--- src/rtl/gate2ip_bist.sv ---
// ============================================================================
// Module   : gate2ip_bist
// Purpose  : Self-checking driver/monitor for a 2-input gate. Sweeps {a,b} in
//            Gray order, compares y against TRUTH and reports verdicts.
// Option   : GATE2IP_BIST_STOP_ON_FAIL_EN ends the test on the first mismatch.
// Revision : 1.0 - initial release
// ============================================================================
`default_nettype none

module gate2ip_bist #(
   parameter logic [3:0]  TRUTH  = 4'b0001,
   parameter int unsigned SETTLE = 2,
   parameter int unsigned PASSES = 1
) (
   input  logic       clk,
   input  logic       rst_n,
   input  logic       start,
   input  logic       gate_y,
   output logic       gate_a,
   output logic       gate_b,
   output logic       busy,
   output logic       done,
   output logic       pass,
   output logic [3:0] err_cnt,
   output logic [3:0] fail_vec
);

   typedef enum logic [1:0] {
      S_IDLE   = 2'd0,
      S_DRIVE  = 2'd1,
      S_SAMPLE = 2'd2,
      S_FINISH = 2'd3
   } state_t;

   localparam logic [3:0] c_settle_last = 4'(SETTLE - 1);
   localparam logic [3:0] c_pass_last   = 4'(PASSES - 1);

   state_t     r_state;
   state_t     w_next;
   logic [3:0] r_settle;
   logic [1:0] r_vec;
   logic [3:0] r_pass;

   logic [1:0] w_ab;
   logic [1:0] w_vec_nxt;
   logic       w_mismatch;
   logic       w_last;
   logic       w_stop;

   assign w_ab       = {gate_a, gate_b};
   assign w_vec_nxt  = r_vec + 2'd1;
   assign w_mismatch = (gate_y != TRUTH[w_ab]);
   assign w_last     = (r_vec == 2'd3) && (r_pass == c_pass_last);

`ifdef GATE2IP_BIST_STOP_ON_FAIL_EN
   assign w_stop = w_last | w_mismatch;
`else
   assign w_stop = w_last;
`endif

   always_ff @(posedge clk) begin
      if (!rst_n) begin
         r_state <= S_IDLE;
      end else begin
         r_state <= w_next;
      end
   end

   always_comb begin
      w_next = r_state;
      case (r_state)
         S_IDLE:   if (start) w_next = S_DRIVE;
         S_DRIVE:  if (r_settle == c_settle_last) w_next = S_SAMPLE;
         S_SAMPLE: w_next = w_stop ? S_FINISH : S_DRIVE;
         S_FINISH: w_next = S_IDLE;
         default:  w_next = S_IDLE;
      endcase
   end

   always_ff @(posedge clk) begin
      if (!rst_n) begin
         gate_a   <= 1'b0;
         gate_b   <= 1'b0;
         busy     <= 1'b0;
         done     <= 1'b0;
         pass     <= 1'b0;
         err_cnt  <= 4'd0;
         fail_vec <= 4'd0;
         r_settle <= 4'd0;
         r_vec    <= 2'd0;
         r_pass   <= 4'd0;
      end else begin
         done <= 1'b0;
         case (r_state)
            S_IDLE: begin
               gate_a   <= 1'b0;
               gate_b   <= 1'b0;
               r_settle <= 4'd0;
               if (start) begin
                  err_cnt  <= 4'd0;
                  fail_vec <= 4'd0;
                  pass     <= 1'b0;
                  r_vec    <= 2'd0;
                  r_pass   <= 4'd0;
                  busy     <= 1'b1;
               end
            end
            S_DRIVE: begin
               r_settle <= (r_settle == c_settle_last) ? 4'd0 : r_settle + 4'd1;
            end
            S_SAMPLE: begin
               if (w_mismatch) begin
                  if (err_cnt != 4'hF) err_cnt <= err_cnt + 4'd1;
                  fail_vec[w_ab] <= 1'b1;
               end
               if (!w_stop) begin
                  r_vec <= w_vec_nxt;
                  if (r_vec == 2'd3) r_pass <= r_pass + 4'd1;
                  // Index to Gray code: 0,1,2,3 -> 00,01,11,10
                  gate_a <= w_vec_nxt[1];
                  gate_b <= w_vec_nxt[1] ^ w_vec_nxt[0];
               end
            end
            S_FINISH: begin
               done   <= 1'b1;
               busy   <= 1'b0;
               pass   <= (err_cnt == 4'd0);
               gate_a <= 1'b0;
               gate_b <= 1'b0;
            end
            default: ;
         endcase
      end
   end

endmodule

`default_nettype wire

--- config.mk ---
export PLATFORM = asap7
export DESIGN_NAME = gate2ip_bist
export DESIGN_NICKNAME = d
export VERILOG_FILES = /design/src/rtl/gate2ip_bist.sv
export SDC_FILE = /design/constraint.sdc
export NUM_CORES = 1
export LEC_CHECK = 0
export BUFFER_PORTS_ARGS = -buffer_cell BUFx2_ASAP7_75t_R
export CAP_MARGIN = 15
export CORE_MARGIN = 1
export CORE_UTILIZATION = 44
export CORNER = BC
export DETAILED_ROUTE_END_ITERATION = 8
export PLACE_DENSITY = 0.74
export SETUP_SLACK_MARGIN = 20.0
export SLEW_MARGIN = 20
export SYNTH_ARGS = -nofsm -noshare
export SYNTH_HDL_FRONTEND = slang
export SYNTH_SLANG_ARGS = --single-unit
--- constraint.sdc ---
# times in ps, capacitances in fF
create_clock -name clk -period 180 [get_ports clk]
set_input_delay 0 -clock clk [delete_from_list [all_inputs] [get_ports clk]]
set_output_delay 0 -clock clk [all_outputs]
set_load 1 [all_outputs]
==> flow_summary.yaml, run 1 <==
status:
  status: "finished clean"
synthesis:
  ys_top_cells_by_count: "DFFHQNx1, INVx1, OA21x2"
  ys_top_cells_by_area: "DFFHQNx1, OA21x2, AND4x1, INVx1, AOI21x1"
  syn-num-nets: 154
  async_flop_share_pct: 0
  synth_cell_type_count: 26
  netlist_instances: 150
  synth_area_per_cell_um2: 0.1256
  ys_seq_area_share_pct: 38.70
  synth.most_common_cell: "DFFHQNx1"
  synth_flop_cell: "DFFHQNx1"
  yosysWarnings: 1
  synth_area_um2: 18.84
  yosys.area.top_type: "DFFHQNx1"
  ys_seq_elements: 25
  synth_top_area_share_pct: 38.70
worst_setup_path:
  cp.required_ps: 210
  arrival_ps: 185
  reg2reg_depth: 4
  cp-end-kind: "flop"
  cpPeakStageDelay_ps: 57
  cp-start-kind: "flop"
  r2r-start: "r_state[1]"
  crit_fanout: 7
  critical_path_class: "reg2reg"
  cp_cell_sequence: "OR3x1, AOI21x1, AND4x1, OA21x2"
  crit_start: "r_state[1]"
  critical-path-slowest-cell: "DFFHQNx2"
  rrSetupSlack_ps: 24
  r2r-end: "r_pass[2]"
sta:
  timing.setup.tns_ps: 0
  finalCritPeriodShare_pct: 86.40
  skew_ps: 3.428
  maxSlewHeadroom_pct: 82.13
  finalHoldViolCount: 0
  tightest_slew_ps: 57.17
  worst_slack_ps: 24.47
  slew_violations: 0
  final-setup-viol-count: 0
  fmax_mhz: 6430
  period_minus_slack_ps: 155.5
  rsz0062_at_grt: "false"
grt:
  grt_pass1_vias: 1318
  grt_overflow: 0
  grt_pass1_wl_um: 550
  grt_max_degree: 21
  track_usage_pct: 5.961
placement:
  port_buffers: 16
  dp_worst_setup_slack_ps: 11.58
  dp.final_hpwl_um: 247.2
  dpl_cell_area_um2: 21.26
  place.gp.congestion: 0.4896
cells_and_area:
  antenna_cells: 0
  fill_cells: 242
  drive_gt1_share_pct: 35.59
  layout.nets: 182
  area_growth_pct: 17.96
  design_area_um2: 22.22
power_and_ir_drop:
  share_comb_of_total_power_pct: 20.0
  p_switching_uw: 110.9
  seqPwrFrac_pct: 56.8
  p_int_uw: 284.5
  clkPwrFrac_pct: 23.2
  switching_share_pct: 28.05
  powerDensity_mw_per_mm2: 17790
  peakVddDrop_mv: 5.305
  p_leak_uw: 0.01348
routing:
  ant_nets: 0
  first_pass_iters: 4
  vias_per_cell: 6.300
  drc: 0
  drt_iter0_markers: 20
  wire_per_inst_um: 1.498
  wl_um: 334
  vias: 1405
floorplanning:
  io_pins: 17
  fp.coreArea_um2: 40.24
  row_count: 23
  dieArea_um2: 72.98
  die_x_um: 8.543
  start_util_pct: 46.81
  die_y_um: 8.543
worst_hold_path:
  holdPathEnd: "r_settle[0]"
  hp-class: "in2reg"
  min_path_cells: 3
  holdCritStartpoint: "rst_n"
cts:
  tritoncts: "built"
  clkLatencyLatePin_ps: 37
  cts-buffers-inserted: 3
  clkSinkCount: 25
  root_buffer: "BUFx2"
  h-tree-depth: 1
  clk_pin_slew_ps: 30
  clockBufferDepth: 2
flow_run:
  cap_violations: 0
-- through the flow --
step                hold slack (ps)  utilization, %  total power, µW  cells
CTS                           4.792           54.57            393.9    220
floorplan                     11.04               -            293.7    150
global route                  3.618           55.22            406.4    223
global placement              32.00           52.83            304.7    211
detailed placement            32.47           52.83            305.5    211
finish                        5.923           55.22            395.4    223
-- registers in the layout, indices dropped and copies added (netlist names), 2 cells and up --
| signal | cells |
|---|---|
| err_cnt | 4 |
| fail_vec | 4 |
| r_pass | 4 |
| r_settle | 4 |
| r_state | 2 |
| r_vec | 2 |
-- worst max-delay path by stage --
stage	to	cells past startpoint	slack, ps
2_1_floorplan	r_pass[3]	5	30
3_3_place_gp	pass	4	15
3_5_place_dp	r_pass[2]	4	12
4_1_cts	r_pass[2]	4	23
5_1_grt	pass	4	21
6_report	r_pass[2]	4	24
-- placed cells by master, fill, tap and decap left out --
| cell | count |
|---|---|
| AO21x2 | 1 |
| AND4x1 | 12 |
| XNOR2x2 | 1 |
| AOI21x1 | 6 |
| OAI21x1 | 2 |
| OR3x1 | 7 |
| AO22x1 | 1 |
| AO21x1 | 7 |
| DFFHQNx2 | 1 |
| INVx1 | 24 |
| NAND2x1 | 3 |
| AND2x2 | 6 |
| NAND3x1 | 1 |
| XOR2x2 | 2 |
| AO32x1 | 5 |
| AO221x1 | 1 |
| BUFx2 | 23 |
| OA21x2 | 16 |
| INVx2 | 2 |
| OA211x2 | 2 |
| AND3x1 | 6 |
| NOR2x1 | 7 |
| AOI221x1 | 2 |
| BUFx3 | 9 |
| DFFHQNx1 | 24 |
| AOI211x1 | 2 |
| OR4x1 | 4 |
-- critical path, delay by kind of cell (launching register included) --
family | cells | cell delay, ps
flops | 1 | 57
compound gates | 2 | 36
simple gates | 2 | 55
-- final cells by class --
class	count	area [µm²]	share of cell area (%)
clock buffer	4	0.2916	1.312
inverter	26	1.166	5.249
multi-input combinational	94	9.944	44.75
sequential	25	7.305	32.87
tap	46	1.341	6.037
timing repair buffer	28	2.172	9.777
-- per-layer routing --
layer	global-route usage (%)	up-vias	wire, µm
M1	-	584	-
M2	13.29	757	133
M3	12.04	55	166
M4	2.009	9	27
M5	1.612	0	7
M6	0	0	0
M7	0	-	0
-- power by group through the flow --
| stage | sequential [µW] | clock (µW) | combinational, µW |
|---|---|---|---|
| 2_1_floorplan | 232 | 0 | 61.6 |
| 3_3_place_gp | 233 | 0 | 71.7 |
| 3_5_place_dp | 233 | 0 | 72.4 |
| 4_1_cts | 225 | 93.1 | 76.2 |
| 5_1_grt | 225 | 99.0 | 82.0 |
| 6_report | 225 | 91.8 | 78.9 |
-- kinds of logic (layout without fill, tap and decap cells) --
| kind of cell | after synthesis | in the layout | synth area share, % |
|---|---|---|---|
| AO/OA/AOI/OAI | 45 | 45 | 27.24 |
| XOR/XNOR | 3 | 3 | 2.554 |
| buffers and inverters | 31 | 58 | 8.514 |
| flip-flops | 25 | 25 | 38.70 |
| AND/OR/NAND/NOR | 46 | 46 | 22.99 |
-- timing repair --
item,in CTS,in global routing
pin swaps,0,1
endpoints found under the setup margin,14,4
gates resized for setup,1,0
endpoints found under the hold margin,11,0
hold buffers,3,0
gates cloned,0,0
setup buffers,2,3
Note: power is estimated with default switching activity, not from simulation.
==> inputs of run 2 (changes only) <==
Settings changed: PLACE_DENSITY 0.74 to 0.73.
Clock period 180 ps to 200 ps, I/O delays scaled along.
==> run 2 against run 1 <==
Effect of this change: clock power rose by 63%; register-to-register slack improved by 8 ps; clock skew increased by 0.51 ps; total power increased by 6.2%; largest cell class unchanged; flip-flop and latch count is the same; final cell count is 2.7% lower; wire length rose by 2.7%; highest routed layer unchanged.
==> flow_summary.yaml, run 2 (same netlist as run 1, synthesis figures left out) <==
cells_and_area:
  antenna_cells: 0
  drive_gt1_share_pct: 32.75
  area_growth_pct: 17.03
  layout_commonest_cell: "DFFHQNx1"
  layout.nets: 176
  fill_cells: 214
  layout.cells.most_common_list: "DFFHQNx1, INVx1, BUFx2"
floorplanning:
  die_y_um: 8.543
  io_pins: 17
  row_count: 23
  fp.coreArea_um2: 40.24
  dieArea_um2: 72.98
  die_x_um: 8.543
  start_util_pct: 46.81
power_and_ir_drop:
  share_comb_of_total_power_pct: 15.9
  totalPowerFinal_uw: 419.8
  clkPwrFrac_pct: 35.8
  p_leak_uw: 0.01313
  seqPwrFrac_pct: 48.2
  p_int_uw: 313.5
  p_switching_uw: 106.3
  powerDensity_mw_per_mm2: 19040
  peakVddDrop_mv: 6.006
  switching_share_pct: 25.33
routing:
  vias: 1433
  first_pass_iters: 2
  vias_per_cell: 6.604
  ant_nets: 0
  wire_per_inst_um: 1.581
  drt_iter0_markers: 36
  drc: 0
  wl_um: 343
status:
  status: "finished clean"
grt:
  grt_max_degree: 21
  grt_pass1_wl_um: 587
  track_usage_pct: 6.393
  grt_overflow: 0
  grt_pass1_vias: 1358
flow_run:
  cap_violations: 0
cts:
  cts-buffers-inserted: 3
  ctsResizeCount: 0
  tritoncts: "built"
  clkSinkCount: 25
  root_buffer: "BUFx2"
  clkLatencyLatePin_ps: 39
  clk_pin_slew_ps: 34
  clockBufferDepth: 2
  h-tree-depth: 1
worst_setup_path:
  critical_path_class: "reg2reg"
  rrSetupSlack_ps: 32
  cp-end-kind: "flop"
  cp.required_ps: 231
  arrival_ps: 199
  reg2reg_depth: 4
  r2r-start: "r_state[1]"
  crit_fanout: 9
  crit_start: "r_state[1]"
  r2r-end: "r_pass[2]"
  cp-start-kind: "flop"
placement:
  dp.final_hpwl_um: 260.5
  dp_worst_setup_slack_ps: 32.10
  port_buffers: 16
  place.gp.congestion: 0.4839
sta:
  worst_slack_ps: 32.05
  timing.setup.tns_ps: 0
  period_minus_slack_ps: 167.9
  final-setup-viol-count: 0
  rsz0062_at_grt: "false"
  fmax_mhz: 5954
  slew_violations: 0
  finalCritPeriodShare_pct: 83.97
  skew_ps: 3.938
  maxSlewHeadroom_pct: 81.89
  finalHoldViolCount: 0
  tightest_slew_ps: 57.97
worst_hold_path:
  holdPathEnd: "r_settle[3]"
  holdCritStartpoint: "rst_n"
  hp-class: "in2reg"
  min_path_cells: 3
-- run 2: changes by cell type in the layout (fill, tap and decap cells not counted) --
cell,before,now
BUFx3,9,3
BUFx2,23,22
BUFx24,0,1
DFFHQNx1,24,25
DFFHQNx2,1,0
-- run 2: critical path, cell delays in order, from the launching register on --
cell,delay (ps)
DFFHQNx1,63
OR3x1,33
AOI21x1,23
AND4x1,26
OA21x2,16
-- run 2: timing repair --
item                      in CTS  in global routing
setup buffers                  0                  0
hold endpoints to repair      14                  0
hold buffers                   3                  0
-- run 2: final cells by class --
class / count / area [µm²] / share of cell area [%]
repair buffers: 22 / 1.648 / 7.474
clock buffers: 4 / 0.6561 / 2.976
multi-input cells: 94 / 9.944 / 45.11
flip-flops and latches: 25 / 7.290 / 33.07
well taps: 46 / 1.341 / 6.085
inverters: 26 / 1.166 / 5.291
-- run 2: through the flow --
stage	instances	hold slack, ps	cell area (µm²)	util, %
final	217	1.266	22.05	54.78
after global routing	217	2.460	22.05	54.78
after CTS	217	1.871	22.05	54.78
after detailed placement	210	33.49	21.17	52.61
after global placement	210	32.85	21.17	52.61
after floorplan	150	11.04	18.84	-
-- run 2: layer usage --
metal	GRT usage, %	vias up	wire [µm]
M1	-	572	-
M6	0	0	0
M5	1.922	0	10
M4	1.832	11	30
M7	0	-	0
M2	14.19	775	128
M3	13.09	75	173
-- run 2: power groups by stage --
| stage | Combinational [µW] | Clock [µW] | Sequential, µW |
|---|---|---|---|
| 3_3_place_gp | 64.5 | 0 | 210 |
| 3_5_place_dp | 65.4 | 0 | 210 |
| 2_1_floorplan | 55.5 | 0 | 209 |
| 5_1_grt | 70.4 | 156 | 203 |
| 6_report | 66.9 | 150 | 202 |
| 4_1_cts | 67.1 | 151 | 203 |
-- run 2: worst max-delay path by stage --
stage | end | slack (ps) | cells after the start
6_report | r_pass[2] | 32 | 4
5_1_grt | r_pass[2] | 27 | 4
4_1_cts | r_pass[2] | 33 | 4
3_5_place_dp | r_pass[3] | 32 | 4
3_3_place_gp | r_pass[3] | 35 | 4
2_1_floorplan | r_pass[3] | 50 | 5
==> inputs of run 3 (changes only) <==
Settings changed: PLACE_DENSITY 0.73 to 0.75.
Clock period 200 ps to 150 ps, I/O delays scaled along.
==> run 3 against run 2 <==
Effect of this change: the flow now finishes with violations (setup timing); via count up 6.1%; clock power up 34%; critical path depth unchanged; die area unchanged; global-route usage up 0.43 points; design area up 11%; total power up 39%; combinational power up 72%; sequential share of layout area down 3.2 points; critical path type unchanged; largest power group unchanged.
==> flow_summary.yaml, run 3 (same netlist as run 1, synthesis figures left out) <==
placement:
  dpl_cell_area_um2: 22.73
  dp.final_hpwl_um: 280.9
  dp.cells: 227
  place.gp.congestion: 0.4997
  port_buffers: 16
cells_and_area:
  area_growth_pct: 29.96
  antenna_cells: 0
  fin_util_pct: 60.83
  layout.nets: 201
  instances_no_fill: 242
  drive_gt1_share_pct: 44.90
  layout.cells.most_common_list: "BUFx2, BUFx3, DFFHQNx1"
  design_area_um2: 24.48
power_and_ir_drop:
  p_leak_uw: 0.01630
  powerDensity_mw_per_mm2: 23900
  peakVddDrop_mv: 7.690
sta:
  slew_violations: 0
  skew_ps: 4.136
  finalCritPeriodShare_pct: 101.4
  worst_slack_ps: -2.047
  fmax_mhz: 6577
  maxSlewHeadroom_pct: 88.56
  whs_ps: 2.512
  finalHoldViolCount: 0
  final-setup-viol-count: 7
  period_minus_slack_ps: 152.0
  rsz0062_at_grt: "true"
  tightest_slew_ps: 36.62
worst_setup_path:
  cpPeakStageDelay_ps: 59
  r2r-end: "r_pass[0]"
  r2r-start: "r_state[1]"
  cp-end-kind: "flop"
  cp.required_ps: 184
  arrival_ps: 186
  critical-path-slowest-cell: "DFFHQNx2"
  cp-start-kind: "flop"
  critical_path_class: "reg2reg"
  reg2reg_depth: 4
  crit_fanout: 7
  crit_path_end: "r_pass[0]"
  cp_cell_sequence: "OR3x1, AOI21x1, AND4x1, OA21x2"
  rrSetupSlack_ps: -2
  crit_start: "r_state[1]"
cts:
  clkSinkCount: 25
  clk_pin_slew_ps: 35
  tritoncts: "built"
  clockBufferDepth: 2
  cts-buffers-inserted: 3
  h-tree-depth: 1
  root_buffer: "BUFx2"
  clkLatencyLatePin_ps: 39
grt:
  track_usage_pct: 6.825
  grt_pass1_vias: 1449
  grt_max_degree: 16
  grt_pass1_wl_um: 620
  grt_overflow: 0
routing:
  vias: 1520
  drc: 0
  first_pass_iters: 2
  wire_per_inst_um: 1.529
  wl_um: 370
  vias_per_cell: 6.281
  ant_nets: 0
  drt_iter0_markers: 28
floorplanning:
  fp.coreArea_um2: 40.24
  row_count: 23
  io_pins: 17
  die_x_um: 8.543
  die_y_um: 8.543
  start_util_pct: 46.81
  dieArea_um2: 72.98
status:
  failed_checks: "setup timing"
  status: "complete, but fails checks"
flow_run:
  cap_violations: 0
worst_hold_path:
  hp-class: "in2reg"
==> run 3: cell types whose count changed in the layout (fill, tap and decap cells not counted), sizes merged <==
| cell | previous run | this run |
|---|---|---|
| BUF | 26 | 51 |
==> run 3: worst max-delay path, delay by kind of cell, from the launching register on <==
| family | cells | cell delay (ps) |
|---|---|---|
| flip-flops | 1 | 59 |
| AO/OA/AOI/OAI | 2 | 35 |
| AND/OR/NAND/NOR | 2 | 53 |
==> run 3: power breakdown <==
group | internal [µW] | switching, µW
combinational | 59.1 | 56.1
sequential | 262 | 7.45
clock | 116 | 84.5
==> run 3: final cells by class <==
type,count,area [µm²]
clock buffer,4,0.6561
tap,46,1.341
timing repair buffer,47,3.922
inverter,26,1.210
fill,204,15.76
sequential,25,7.319
multi-input combinational,94,10.03
==> run 3: repair_timing <==
item | CTS | global route
resized for setup | 5 | 3
hold buffers | 5 | 1
endpoints found under the setup margin | 25 | 27
pin swaps | 6 | 3
hold endpoints to repair | 12 | 1
setup buffers | 4 | 1
==> run 3: per-stage QoR <==
| step | setup slack (ps) | power (µW) | setup TNS, ps |
|---|---|---|---|
| 3_3_place_gp | -3.278 | 380.4 | -19.04 |
| 5_1_grt | -5.995 | 598.1 | -38.32 |
| 2_1_floorplan | 0.4408 | 352.5 | 0 |
| 6_report | -2.047 | 585.1 | -5.861 |
| 3_5_place_dp | -5.880 | 381.8 | -42.56 |
| 4_1_cts | -1.347 | 585.3 | -3.591 |
==> run 3: routing by layer <==
layer	up-vias	wire length, µm	global-route usage (%)	share of wire, %
M1	622	-	-	-
M2	806	139	14.93	38
M3	84	189	14.69	51
M4	8	35	1.596	9.5
M5	0	5	1.674	1.4
M6	0	0	0	0
M7	-	0	0	0
==> run 3: worst min path at each step <==
stage / from / endpoint / slack [ps] / cells after the start
6_report: gate_y / fail_vec[1] / 3 / 5
2_1_floorplan: start / fail_vec[1] / 11 / 3
3_5_place_dp: rst_n / r_settle[0] / 27 / 2
5_1_grt: gate_y / fail_vec[1] / 5 / 5
3_3_place_gp: rst_n / r_settle[3] / 27 / 2
4_1_cts: start / r_state[1] / 0.2 / 4
